## src/rtl/modbus_uart_rx.sv

```systemverilog
// modbus_uart_rx
// Oversampling (16x) UART receiver for the Modbus-to-Wishbone bridge. It
// deframes 8-bit characters (LSB first) with an optional even parity bit,
// parks each one in a one-deep holding register drained by the bridge, and
// flags the Modbus RTU inter-frame gap as a one-cycle silence pulse.
//
// Ports:
//   i_clk           single clock domain
//   i_rst           asynchronous, active-high reset
//   i_rx            asynchronous serial line, idle high
//   o_data_out      [7:0] received byte, [8] framing error (stop bit low)
//   o_data_received holding register valid
//   i_receive_req   single-cycle consume strobe from the bridge
//   o_parity_error  parity mismatch for the held byte
//   o_overflow      sticky: a byte was dropped because the holder was full
//   o_silence       one-cycle end-of-frame gap pulse
module modbus_uart_rx #(
  parameter int unsigned DIVISOR      = 27,
  parameter bit          PARITY_EN    = 1'b1,
  parameter int unsigned SILENCE_BITS = 39
) (
  input  logic       i_clk,
  input  logic       i_rst,
  input  logic       i_rx,
  output logic [8:0] o_data_out,
  output logic       o_data_received,
  input  logic       i_receive_req,
  output logic       o_parity_error,
  output logic       o_overflow,
  output logic       o_silence
);

  typedef enum logic [2:0] {
    S_IDLE   = 3'd0,
    S_START  = 3'd1,
    S_DATA   = 3'd2,
    S_PARITY = 3'd3,
    S_STOP   = 3'd4
  } state_t;

  localparam logic [15:0] DIV_LAST = 16'(DIVISOR - 1);
  localparam logic [15:0] SIL_LAST = 16'(SILENCE_BITS - 1);
  localparam logic [15:0] SIL_FULL = 16'(SILENCE_BITS);

  // Odd number of ones -> 1; XOR with the received parity bit gives the error.
  function automatic logic f_xor8(input logic [7:0] d);
    return ^d;
  endfunction

  state_t      r_state;
  state_t      w_state_nxt;
  logic        r_sync1, r_sync2, r_rxs_d;
  logic [15:0] r_div;
  logic [3:0]  r_sub;
  logic [2:0]  r_bit;
  logic [7:0]  r_shift;
  logic        r_par_err;
  logic [8:0]  r_data_out;
  logic        r_valid;
  logic        r_perr_out;
  logic        r_ovf;
  logic        r_silence;
  logic        r_armed;
  logic [3:0]  r_idle_sub;
  logic [15:0] r_idle_cnt;

  logic w_rxs, w_tick, w_fall, w_sample, w_start_edge, w_stop_sample;
  logic w_load, w_consume, w_idle_count, w_gap_done;

  assign w_rxs         = r_sync2;
  assign w_tick        = (r_div == DIV_LAST);
  assign w_fall        = r_rxs_d & ~w_rxs;
  assign w_sample      = w_tick && (r_sub == 4'd7);
  assign w_start_edge  = (r_state == S_IDLE) && w_fall;
  assign w_stop_sample = (r_state == S_STOP) && w_sample;
  // The holder accepts a new byte when empty or when it is being drained this very edge.
  assign w_load        = w_stop_sample && (!r_valid || i_receive_req);
  assign w_consume     = i_receive_req && r_valid;
  assign w_idle_count  = (r_state == S_IDLE) && w_rxs && w_tick;
  assign w_gap_done    = w_idle_count && (r_idle_sub == 4'hF) && (r_idle_cnt == SIL_LAST);

  // Two-flop synchroniser plus one delayed copy for falling-edge detection.
  always_ff @(posedge i_clk or posedge i_rst) begin
    if (i_rst) begin
      r_sync1 <= 1'b1;
      r_sync2 <= 1'b1;
      r_rxs_d <= 1'b1;
    end else begin
      r_sync1 <= i_rx;
      r_sync2 <= r_sync1;
      r_rxs_d <= r_sync2;
    end
  end

  // Free-running oversample tick divider and sub-bit tick counter.
  always_ff @(posedge i_clk or posedge i_rst) begin
    if (i_rst) begin
      r_div <= 16'd0;
      r_sub <= 4'd0;
    end else begin
      r_div <= w_tick ? 16'd0 : r_div + 16'd1;
      if (w_start_edge) begin
        r_sub <= 4'd0;
      end else if (w_tick) begin
        r_sub <= r_sub + 4'd1;
      end else begin
        r_sub <= r_sub;
      end
    end
  end

  // FSM state register.
  always_ff @(posedge i_clk or posedge i_rst) begin
    if (i_rst) begin
      r_state <= S_IDLE;
    end else begin
      r_state <= w_state_nxt;
    end
  end

  // FSM next-state logic; every bit decision is taken at the mid-bit sample.
  always_comb begin
    w_state_nxt = r_state;
    case (r_state)
      S_IDLE: begin
        if (w_fall) w_state_nxt = S_START;
        else        w_state_nxt = S_IDLE;
      end
      S_START: begin
        if (w_sample) w_state_nxt = w_rxs ? S_IDLE : S_DATA;
        else          w_state_nxt = S_START;
      end
      S_DATA: begin
        if (w_sample && (r_bit == 3'd7)) w_state_nxt = PARITY_EN ? S_PARITY : S_STOP;
        else                             w_state_nxt = S_DATA;
      end
      S_PARITY: begin
        if (w_sample) w_state_nxt = S_STOP;
        else          w_state_nxt = S_PARITY;
      end
      S_STOP: begin
        if (w_sample) w_state_nxt = S_IDLE;
        else          w_state_nxt = S_STOP;
      end
      default: w_state_nxt = S_IDLE;
    endcase
  end

  // Data shift register, bit index and parity check for the character in flight.
  always_ff @(posedge i_clk or posedge i_rst) begin
    if (i_rst) begin
      r_bit     <= 3'd0;
      r_shift   <= 8'd0;
      r_par_err <= 1'b0;
    end else if ((r_state == S_START) && w_sample) begin
      r_bit     <= 3'd0;
      r_par_err <= 1'b0;
    end else if ((r_state == S_DATA) && w_sample) begin
      r_shift <= {w_rxs, r_shift[7:1]};
      r_bit   <= r_bit + 3'd1;
    end else if ((r_state == S_PARITY) && w_sample) begin
      r_par_err <= f_xor8(r_shift) ^ w_rxs;
    end else begin
      r_bit     <= r_bit;
      r_shift   <= r_shift;
      r_par_err <= r_par_err;
    end
  end

  // Holding register, valid flag and sticky overflow.
  always_ff @(posedge i_clk or posedge i_rst) begin
    if (i_rst) begin
      r_data_out <= 9'd0;
      r_perr_out <= 1'b0;
      r_valid    <= 1'b0;
      r_ovf      <= 1'b0;
    end else begin
      if (w_load) begin
        r_data_out <= {~w_rxs, r_shift};
        r_perr_out <= r_par_err;
        r_valid    <= 1'b1;
      end else if (w_consume) begin
        r_valid <= 1'b0;
      end else begin
        r_valid <= r_valid;
      end
      // A stop sample that cannot load implies no drain this edge.
      if (w_consume) begin
        r_ovf <= 1'b0;
      end else if (w_stop_sample && !w_load) begin
        r_ovf <= 1'b1;
      end else begin
        r_ovf <= r_ovf;
      end
    end
  end

  // Idle bit-period counter and one-shot silence pulse, re-armed by each byte.
  always_ff @(posedge i_clk or posedge i_rst) begin
    if (i_rst) begin
      r_idle_sub <= 4'd0;
      r_idle_cnt <= 16'd0;
      r_armed    <= 1'b0;
      r_silence  <= 1'b0;
    end else begin
      if (w_stop_sample || w_start_edge) begin
        r_idle_sub <= 4'd0;
        r_idle_cnt <= 16'd0;
      end else if (w_idle_count) begin
        r_idle_sub <= r_idle_sub + 4'd1;
        if ((r_idle_sub == 4'hF) && (r_idle_cnt != SIL_FULL)) begin
          r_idle_cnt <= r_idle_cnt + 16'd1;
        end else begin
          r_idle_cnt <= r_idle_cnt;
        end
      end else begin
        r_idle_sub <= r_idle_sub;
        r_idle_cnt <= r_idle_cnt;
      end
      if (w_stop_sample) begin
        r_armed <= 1'b1;
      end else if (w_gap_done) begin
        r_armed <= 1'b0;
      end else begin
        r_armed <= r_armed;
      end
      r_silence <= w_gap_done && r_armed;
    end
  end

  assign o_data_out      = r_data_out;
  assign o_data_received = r_valid;
  assign o_parity_error  = r_perr_out;
  assign o_overflow      = r_ovf;
  assign o_silence       = r_silence;

endmodule

```

## config.mk

```make
export PLATFORM = ihp-sg13g2
export DESIGN_NAME = modbus_uart_rx
export DESIGN_NICKNAME = d
export VERILOG_FILES = /design/src/rtl/modbus_uart_rx.sv
export SDC_FILE = /design/constraint.sdc
export NUM_CORES = 1
export LEC_CHECK = 0
export ABC_AREA = 1
export BUFFER_PORTS_ARGS = -buffer_cell sg13g2_buf_2
export CAP_MARGIN = 15
export CORE_ASPECT_RATIO = 1.1
export CORE_MARGIN = 20
export CORE_UTILIZATION = 60
export DETAILED_ROUTE_END_ITERATION = 7
export GPL_ROUTABILITY_DRIVEN = 0
export PLACE_DENSITY_LB_ADDON = 0.1
export SLEW_MARGIN = 5
export SYNTH_ARGS = -nofsm -noshare
export SYNTH_HDL_FRONTEND = slang
export SYNTH_SLANG_ARGS = --single-unit
```

## constraint.sdc

```tcl
create_clock -name i_clk -period 2.3 [get_ports i_clk]
set_input_delay 0.575 -clock i_clk [delete_from_list [all_inputs] [get_ports i_clk]]
set_output_delay 0.575 -clock i_clk [all_outputs]
set_load 0.01 [all_outputs]
```

# Word level (Yosys, flattened, before mapping)
# Index checks and enable logic that the tools add are counted.
# Widths: inputs -> output; s select.
[op_classes]
n_addsub = 5
n_eq_ne = 11
mux = 26
bitwise = 4
n_reduce_logical = 33
[op_table]
columns = ["cell", "count"]
rows = [
  ["$mux 16", 4],
  ["$add 16x1->16 const B", 2],
  ["$eq 16x5->1 const B", 1],
  ["$eq 16x6->1 const B", 1],
  ["$logic_and 1x1->1", 16],
  ["$mux 4", 4],
  ["$ne 16x6->1 const B", 1],
  ["$reduce_bool 2->1", 8],
  ["$pmux 3 s5", 1],
  ["$mux 3", 4],
  ["$mux 1", 11],
  ["$add 4x1->4 const B", 2],
  ["$reduce_xor 8->1", 1],
  ["$eq 3x2->1 const B", 2],
  ["$eq 3x3->1 const B", 2],
  ["$reduce_and 2->1", 3],
  ["$eq 4x3->1 const B", 1],
  ["$eq 4x4->1 const B", 1],
  ["$mux 2", 2],
  ["$add 3x1->3 const B", 1],
  ["$eq 3x1->1 const B", 1],
  ["$logic_not 3->1", 1],
  ["$logic_not 1->1", 2],
  ["$logic_or 1x1->1", 2],
  ["4 further kinds", 5],
]
[word_totals]
register_bits = 72
in_bits = 4
out_inout_bits = 13
elab_cells = 96

# Longest topological paths before layout
# Gate-level depths: netlist of run 1.
[depth]
depth_word = 8
ltp_mapped = 13
depth_no_buf = 13

# Worst setup path after synthesis of run 1
# Ideal clock, no wire load.
[synth_timing]
kind = "reg2reg"
from = "register r_div[0]"
to = "register r_div[15]"
setup_ns = 0.119
arrival_ns = 1.211
slack_ns = 0.970
path_stages_with_launch = 9
path_buffers = 0
period_less_slack_ns = 1.330
path_cell_list = "dfrbpq_1 nand2_2 nor3_2 nand4_1 nor3_2 nand4_1 nor3_2 nand3_1 nand2_1"
[synth_via]
elab_chain_len = 2
elab_cells_between_ends = 3
cone_classes = "add/sub (1); eq/ne (1); mux (1)"
[synth_rtl]
columns = ["element", "line_no", "rtl"]
rows = [
  ["start: declaration", "53", "logic [15:0] r_div;"],
  ["start signal: assignment", "101", "r_div <= w_tick ? 16'd0 : r_div + 16'd1;"],
  ["$add 16x1->16 / $eq 16x5->1 (equally long branches)", "101, 71", ""],
  ["$mux 16 *", "101", ""],
]
# Every way passes the cells marked *; elsewhere a longest branch is shown, timed or not.
# A chain may end at the register's enable or synchronous reset.

# Final worst setup path of run 1
[layout_timing]
from = "register r_div[9]"
to = "register r_idle_cnt[4]"
[layout_via]
elab_chain_len = 6
elab_cells_between_ends = 9
cone_classes = "eq/ne (1); mux (1); reduce/logical (7)"
[layout_rtl]
columns = ["element", "line_no", "rtl"]
rows = [
  ["$eq 16x5->1 *", "71", "assign w_tick = (r_div == DIV_LAST);"],
  ["$logic_and 1x1->1", "73", "assign w_sample = w_tick && (r_sub == 4'd7);"],
  ["$logic_and 1x1->1", "75", "assign w_stop_sample = (r_state == S_STOP) && w_sample;"],
  ["$logic_or 1x1->1", "206", "if (w_stop_sample || w_start_edge) begin"],
  ["$reduce_bool 2->1 (no line)", "-", ""],
  ["$reduce_and 2->1 (no line)", "-", ""],
  ["end signal: assignment", "212", "r_idle_cnt <= r_idle_cnt + 16'd1;"],
  ["end signal: assignment", "214", "r_idle_cnt <= r_idle_cnt;"],
  ["end signal: assignment", "218", "r_idle_cnt <= r_idle_cnt;"],
  ["end: declaration", "65", "logic [15:0] r_idle_cnt;"],
]
# Marks and branches as above.

==> results.json, run 1 <==
{
  "status": "complete, but fails checks",
  "violations": "max-fanout violations",
  "tap-cell-count": 0,
  "drtIter0Drc": 133,
  "critPathKind": "register to register",
  "clkSlewWorstSetupHoldPaths_ns": 0.03,
  "grtUsageTotal_pct": 6.59,
  "place_inst": 406,
  "post-place-ws_ns": 0.574,
  "min_period_over_period_pct": 74.5,
  "seq_area_um2": 3530,
  "grt_pass1_vias": 2508,
  "postRouteAntennaNets": 0,
  "wl_per_cell_um": 19.8,
  "start_util_pct": 62.3,
  "antennaDiodeCount": 0,
  "synth_most_common_cell": "dfrbpq_1",
  "crit_top_cell": "nand3_1",
  "fillers": 460,
  "slowest_delay_ns": 0.22,
  "ys_ff_latch": 72,
  "p_leak_uw": 0.223,
  "power.total_uw": 2690,
  "grt_pass1_wl_um": 14500,
  "setup-violations-final": 0,
  "min_period_ns": 1.71,
  "fp.dieArea_um2": 19800,
  "yosys-top-cells-area": "dfrbpq_1 (58%), nand2_1 (6.0%), inv_1 (5.8%)",
  "layout.nets": 429,
  "muxShareOfSynthArea_pct": 0,
  "ys.flop_type": "dfrbpq_1",
  "synth_xor_xnor_area_share_pct": 5.74,
  "drt-total-wl_um": 8540,
  "hold_class": "register to register",
  "hold_viol": 0,
  "coreArea_um2": 9750,
  "grt_max_degree": 17,
  "area_growth_pct": 11.0,
  "clock_path_buffers": 2,
  "synth_sequential_area_ratio_pct": 58.1,
  "path_cells": "nor2_1 > nand3_1 > nor2_1 > nand3_1 > nor2_2 > nor2_2 > nand2_2 > buf_1 > buf_1 > nand3_1 > o21ai_1",
  "final_cells": 431,
  "slew_headroom_pct": 85.7,
  "yosysTopAreaCell": "dfrbpq_1",
  "end_kind": "register",
  "cts_tree": "done",
  "io_pins": 17,
  "drcViolationCount": 0,
  "port-buffer-count": 16,
  "cap_violations": 0,
  "min-delay-start": "r_sync1",
  "synth_cell_type_count": 20,
  "drv_fanout": 1,
  "clk_latency_ns": 0.33,
  "synth-compound-area-share_pct": 7.11,
  "dr.pass1.iters": 4,
  "cts_root_buf": "buf_4",
  "critPathBufInv": 2,
  "syn_nets": 382,
  "tightest_slew_ns": 0.359,
  "drive_gt1_share_pct": 9.28,
  "cts_htree_levels": 4,
  "path_max_fanout": 8,
  "num_rows": 27,
  "timing.rr.start": "r_div[9]",
  "synth_commonest_cells": "dfrbpq_1 (72), inv_1 (65), nand2_1 (50), nor2_1 (44), o21ai_1 (36)",
  "clock-sinks": 72,
  "postSynthAreaPerCell_um2": 16.1,
  "required_ns": 2.50,
  "max_freq_ghz": 0.584,
  "cp_slowest_cell": "nand3_1",
  "numCtsBuffers": 17,
  "postCtsHoldBufs": 0,
  "dp_hpwl_um": 6490,
  "multi_input_area_um2": 2150,
  "yosysWarnings": 1,
  "start_kind": "register",
  "die_w_um": 136,
  "grt_antenna_before_repair": 0,
  "crit_family": "simple AND/OR/NAND/NOR gates",
  "synthSimpleGateAreaFrac_pct": 22.5,
  "grt_overflow_total": 0,
  "power_density_nw_per_um2": 399,
  "finClkSkew_ns": 0.00301,
  "layout_setup_ws_ns": 0.586,
  "slew_viol_final": 0,
  "synth_cells": 378,
  "worstSetupStartpoint": "r_div[9]",
  "crit_arrival_ns": 1.91,
  "holdWs_ns": 0.193,
  "num_vias": 2485,
  "synth_top_area_share_pct": 58.1,
  "postCtsSetupRepairBufs": 0,
  "cts-resized-gates": 0,
  "fin_tns_setup_ns": 0,
  "syn_area_um2": 6070,
  "fp.dieH_um": 146,
  "rsz0062_at_grt": "no",
  "peakVddDrop_mv": 4.80,
  "viasPerCell": 5.77,
  "synth_comb_area_leader": "simple AND/OR/NAND/NOR gates"
}
==> cells in the final DEF (no fill, tap or decap), drive strengths merged <==
master,netlist,layout
o21ai,36,36
xor2,4,4
a21oi,9,9
nand3b,3,3
dfrbpq,72,72
nor2,46,46
inv,65,73
nor2b,5,5
nand4,6,6
nand2,52,52
buf,6,51
nor3,23,23
xnor2,20,20
nand2b,1,1
a21o,1,1
nand3,28,28
a22oi,1,1
==> sequential cells by signal, summed over array words and instances (netlist names) <==
register	count
r_idle_sub	4
r_par_err	1
r_sync1	1
o_parity_error	1
r_div	16
o_overflow	1
r_sync2	1
r_idle_cnt	16
o_data_received	1
o_silence	1
r_state	3
r_rxs_d	1
r_armed	1
o_data_out	9
r_sub	4
r_shift	8
r_bit	3
==> report_power, final <==
part | internal, µW | switching [µW]
clock | 534 | 324
combinational | 33.4 | 52.0
sequential | 1730 | 19.6
total | 2300 | 395
==> per-layer routing <==
metal   vias up  track usage, %  routed length, µm
Metal4        0               0                115
Metal2     1094            17.4               4930
Metal5        -               0                  0
Metal1     1365               -                  -
Metal3       26            9.76               3500
==> kinds of logic after synthesis <==
kind of cell	count (synthesis)
buf+inv	71
flops	72
xor+xnor	24
compound gates	47
simple gates	164
==> per-stage QoR <==
stage          area, µm²  util [%]
4_1_cts             6740      69.1
6_report            6740      69.1
3_5_place_dp        6310      64.7
3_3_place_gp        6310      64.7
5_1_grt             6740      69.1
2_1_floorplan       6070         -
==> cell type report <==
class	count	share of cell area [%]
Clock buffer	17	5.81
Clock inverter	8	0.646
Inverter	65	5.25
Multi-Input combinational cell	235	31.9
Sequential cell	72	52.3
Timing Repair Buffer	34	4.09
==> final timing paths <==
kind / end / slack, ns / depth (start not counted)
worst max-delay path: r_idle_cnt[4] / 0.59 / 11
max in group asynchronous: r_shift[7] / 1.24 / 4
worst min-delay path: r_sync2 / 0.19 / 0
min in group asynchronous: r_idle_sub[0] / 0.57 / 2
worst max register to register: r_idle_cnt[4] / 0.59 / 11
worst min register to register: r_sync2 / 0.19 / 0
(Power assumes the default switching activity.)
==> inputs of run 2 (changes only) <==
Settings changed: CORE_UTILIZATION 60 to 54.
Clock period 2.3 ns to 1.5 ns, I/O delays scaled along.
==> results.json, run 2 (synthesized netlist as in run 1, its figures left out) <==
{
  "status": "complete, but fails checks",
  "violations": "max-fanout violations",
  "grt_pass1_wl_um": 15000,
  "power.total_uw": 4160,
  "cts_root_buf": "buf_4",
  "viasPerCell": 5.72,
  "path_max_fanout": 4,
  "dp_hpwl_um": 6740,
  "drtIter0Drc": 90,
  "slew_headroom_pct": 90.4,
  "grt_antenna_before_repair": 0,
  "end_kind": "register",
  "worst-r2r-setup-slack_ns": 0.14,
  "clk_latency_ns": 0.33,
  "fp.dieH_um": 151,
  "tightest_slew_ns": 0.242,
  "cp_slowest_cell": "dfrbpq_1",
  "grtUsageTotal_pct": 6.18,
  "die_w_um": 141,
  "dr.pass1.iters": 4,
  "io_pins": 17,
  "timing.rr.start": "r_div[0]",
  "fp.dieArea_um2": 21300,
  "clock-sinks": 72,
  "cts_tree": "done",
  "num_vias": 2557,
  "drv_fanout": 1,
  "max_freq_ghz": 0.733,
  "path_cells": "nand2_2 > nor3_2 > nand4_1 > nor3_2 > nand4_1 > buf_2 > nor3_2 > nand3_1 > nand2_1",
  "power_density_nw_per_um2": 595,
  "finClkSkew_ns": 0.00417,
  "setup-violations-final": 0,
  "start_util_pct": 56.9,
  "postCtsHoldBufs": 0,
  "hold_class": "input pin to register",
  "grt_max_degree": 17,
  "required_ns": 1.72,
  "critPathKind": "register to register",
  "min-delay-start": "i_rx",
  "cts_htree_levels": 4,
  "layout.nets": 445,
  "grt_overflow_total": 0,
  "min_period_ns": 1.36,
  "tap-cell-count": 0,
  "r2r-end": "r_div[15]",
  "coreArea_um2": 10700,
  "crit_arrival_ns": 1.58,
  "hold_viol": 0,
  "drcViolationCount": 0,
  "wl_per_cell_um": 20.0,
  "min_period_over_period_pct": 90.9,
  "clkSlewWorstSetupHoldPaths_ns": 0.03,
  "postRouteAntennaNets": 0,
  "layout_common_cells": "dfrbpq_1 (70), inv_1 (68), nand2_1 (43), nor2_1 (38), o21ai_1 (36)",
  "crit_family": "simple AND/OR/NAND/NOR gates",
  "drive_gt1_share_pct": 17.7,
  "port-buffer-count": 16,
  "antennaDiodeCount": 0,
  "min_to": "r_sync1",
  "start_kind": "register",
  "numCtsBuffers": 17,
  "peakVddDrop_mv": 16.0,
  "whs_path_depth": 2,
  "postLayoutCoreUtil_pct": 65.5,
  "cap_violations": 0,
  "area_growth_pct": 15.1,
  "slowest_delay_ns": 0.22,
  "p_leak_uw": 0.270,
  "layout_commonest_cell": "dfrbpq_1",
  "grt_pass1_vias": 2634,
  "crit_top_cell": "nor3_2",
  "slew_viol_final": 0,
  "critPathBufInv": 1,
  "clock_path_buffers": 2,
  "drt-total-wl_um": 8950,
  "r2r_cells": 9,
  "rsz0062_at_grt": "yes",
  "num_rows": 28
}
[run 2: cell count changes in the layout (fill, tap and decap cells not counted), sizes merged]
cell,previous run,this run
buf,51,67
[run 2: worst max path at each step]
| stage | start | end | cells past startpoint |
|---|---|---|---|
| 2_1_floorplan | r_div[0] | r_div[15] | 8 |
| 3_3_place_gp | r_div[5] | r_idle_cnt[9] | 11 |
| 3_5_place_dp | r_div[5] | o_data_out[2] | 9 |
| 4_1_cts | r_div[7] | o_data_out[2] | 9 |
| 5_1_grt | r_div[6] | r_idle_cnt[15] | 11 |
| 6_report | r_div[0] | r_div[15] | 9 |
[run 2: through the flow]
stage | hold WS [ns] | instances | setup TNS [ns] | worst slack [ns] | cell area, µm²
final | 0.146 | 447 | 0 | 0.136 | 6990
after global routing | 0.128 | 447 | -0.0331 | -0.0173 | 6990
after CTS | 0.136 | 443 | 0 | 0.0702 | 6850
after detailed placement | 0.187 | 418 | 0 | 0.0732 | 6420
after global placement | 0.185 | 418 | 0 | 0.0996 | 6420
after floorplan | 0.184 | 378 | 0 | 0.170 | 6070
[run 2: cell type report]
| class | count | area [µm²] |
|---|---|---|
| Clock buffer | 17 | 392 |
| Sequential cell | 72 | 3530 |
| Clock inverter | 8 | 43.5 |
| Inverter | 65 | 363 |
| Multi-Input combinational cell | 235 | 2200 |
| Fill cell | 522 | 3680 |
| Timing Repair Buffer | 50 | 457 |
[run 2: layer usage]
layer   up-vias  wire length, µm  track usage [%]
Metal1     1398                -                -
Metal2     1136             5280             16.4
Metal3       21             3580             9.11
Metal4        2               69                0
Metal5        -                9                0
[run 2: power breakdown]
part	switching (µW)	internal, µW
combinational	83.9	58.6
sequential	28.9	2650
clock	513	819
[run 2: repair_timing]
action | in CTS | in global routing
hold endpoints to repair | 0 | 0
gates resized for setup | 0 | 31
setup endpoints to repair | 0 | 40
setup buffers | 0 | 4
==> inputs of run 3 (changes only) <==
Settings changed: REMOVE_ABC_BUFFERS from default to 1.
==> results.json, run 3 (synthesized netlist as in run 1, its figures left out) <==
{
  "fp.dieArea_um2": 21300,
  "fp.dieH_um": 151,
  "critPathKind": "register to register",
  "slew_viol_final": 0,
  "area_growth_pct": 14.8,
  "io_pins": 17,
  "grtUsageTotal_pct": 6.04,
  "power_density_nw_per_um2": 595,
  "metal2_usage_pct": 14.7,
  "numCtsBuffers": 17,
  "grt_overflow_total": 0,
  "metal2Wirelength_um": 4740,
  "port-buffer-count": 16,
  "path_cells": "inv_1 > nand4_1 > nor2_2 > nand3_1 > nor2_2 > nand2_1 > buf_1 > o21ai_1",
  "worst-r2r-setup-slack_ns": 0.14,
  "grt_pass1_wl_um": 14600,
  "viasPerCell": 5.75,
  "route.metal3.wl_um": 3880,
  "cts_htree_levels": 4,
  "finClkSkew_ns": 0.00644,
  "wl_per_cell_um": 19.5,
  "min-delay-start": "i_rx",
  "required_ns": 1.70,
  "postLayoutCoreUtil_pct": 65.4,
  "gr-max-usage-layer": "Metal2",
  "postRouteAntennaNets": 0,
  "path_max_fanout": 8,
  "start_util_pct": 56.9,
  "place_inst": 420,
  "drive_gt1_share_pct": 15.5,
  "clk_latency_ns": 0.34,
  "layout_commonest_cell": "inv_1",
  "slew_headroom_pct": 90.8,
  "dr.pass1.iters": 5,
  "cap_violations": 0,
  "setup-violations-final": 0,
  "min_period_ns": 1.36,
  "cts_tree": "done",
  "layout_common_cells": "inv_1 (72), dfrbpq_1 (68), nand2_1 (47), nor2_1 (38), o21ai_1 (36)",
  "drt-total-wl_um": 8800,
  "drcViolationCount": 0,
  "drv_fanout": 1,
  "dp_hpwl_um": 6530,
  "num_rows": 28,
  "status": "complete, but fails checks",
  "tightest_slew_ns": 0.230,
  "drtIter0Drc": 104,
  "crit_top_cell": "nor2_2",
  "r2r_cells": 8,
  "die_w_um": 141,
  "min_to": "r_sync1",
  "clock-sinks": 72,
  "violations": "max-fanout violations",
  "grt_max_degree": 17,
  "gr-usage-metal3_pct": 9.96,
  "layout.nets": 449,
  "clock_path_buffers": 2,
  "min_period_over_period_pct": 90.4,
  "end_kind": "register",
  "fillers": 539,
  "wl_metal4_um": 182,
  "p_leak_uw": 0.267,
  "hold_viol": 0,
  "cts_root_buf": "buf_4",
  "grt_antenna_before_repair": 0,
  "start_kind": "register",
  "grt_pass1_vias": 2619,
  "tap-cell-count": 0,
  "hold_class": "input pin to register",
  "antennaDiodeCount": 0,
  "coreArea_um2": 10700,
  "timing.rr.start": "r_div[2]",
  "crit_arrival_ns": 1.56,
  "final_cells": 451,
  "peakVddDrop_mv": 5.93,
  "r2r-end": "o_data_out[3]",
  "cp_slowest_cell": "dfrbpq_2",
  "clkSlewWorstSetupHoldPaths_ns": 0.03,
  "grtUsagemetal4_pct": 0,
  "max_freq_ghz": 0.737,
  "whs_path_depth": 2,
  "power.total_uw": 4150,
  "slowest_delay_ns": 0.19,
  "num_vias": 2592,
  "rsz0062_at_grt": "yes"
}
run 3: cell count changes in the layout (fill, tap and decap cells not counted):
| cell | previous run | this run |
|---|---|---|
| nand2_1 | 43 | 47 |
| buf_1 | 17 | 23 |
| nor2b_1 | 3 | 4 |
| dfrbpq_1 | 70 | 68 |
| dfrbpq_2 | 2 | 4 |
| inv_1 | 68 | 72 |
| buf_4 | 2 | 1 |
| nor2b_2 | 2 | 1 |
| inv_2 | 5 | 1 |
| nand2_2 | 9 | 5 |
| buf_8 | 18 | 17 |
run 3: power breakdown:
group	internal (µW)	switching, µW
clock	819	513
combinational	56.8	81.9
sequential	2650	28.8
total	3530	623
run 3: cell type report:
class	count	area (µm²)	share of cell area (%)
clock buffer	17	392	5.62
sequential	72	3530	50.7
clock inverter	8	43.5	0.625
timing repair buffer	54	463	6.64
multi-input combinational	235	2180	31.3
inverter	65	356	5.10
run 3: worst max path at each step:
stage,from,endpoint,cells after the start
after floorplan,i_rst,o_data_out[0],1
after global placement,r_idle_cnt[1],r_idle_cnt[9],10
after detailed placement,r_div[9],r_idle_cnt[14],13
after CTS,r_div[14],r_idle_cnt[14],13
after global routing,r_div[14],r_idle_cnt[14],13
final,r_div[2],o_data_out[3],8
run 3: what timing repair did:
item,in CTS,in global routing
resized for setup,0,19
setup endpoints to repair,0,44
hold buffers,0,0
setup buffers,0,6
run 3: metrics by stage:
| step | instance area, µm² | setup TNS [ns] | hold WS, ns | worst slack, ns |
|---|---|---|---|---|
| floorplan | 6030 | -24.28 | 0.184 | -0.337 |
| global placement | 6440 | 0 | 0.185 | 0.114 |
| detailed placement | 6440 | 0 | 0.185 | 0.0348 |
| CTS | 6870 | 0 | 0.133 | 0.0201 |
| global route | 6970 | -0.118 | 0.131 | -0.0323 |
| finish | 6970 | 0 | 0.144 | 0.144 |
run 3: per-layer routing:
metal   vias up  part of all wire [%]
Metal3       34                    44
Metal2     1157                    54
Metal5        -                     0
Metal1     1401                     -
Metal4        0                   2.1
run 3: critical path, delay by kind of cell (launching register included):
| family | cells | cell delay [ns] |
|---|---|---|
| and+or+nand+nor | 5 | 0.68 |
| buffers and inverters | 2 | 0.24 |
| DFF | 1 | 0.19 |
| AOI/OAI and AO/OA | 1 | 0.11 |
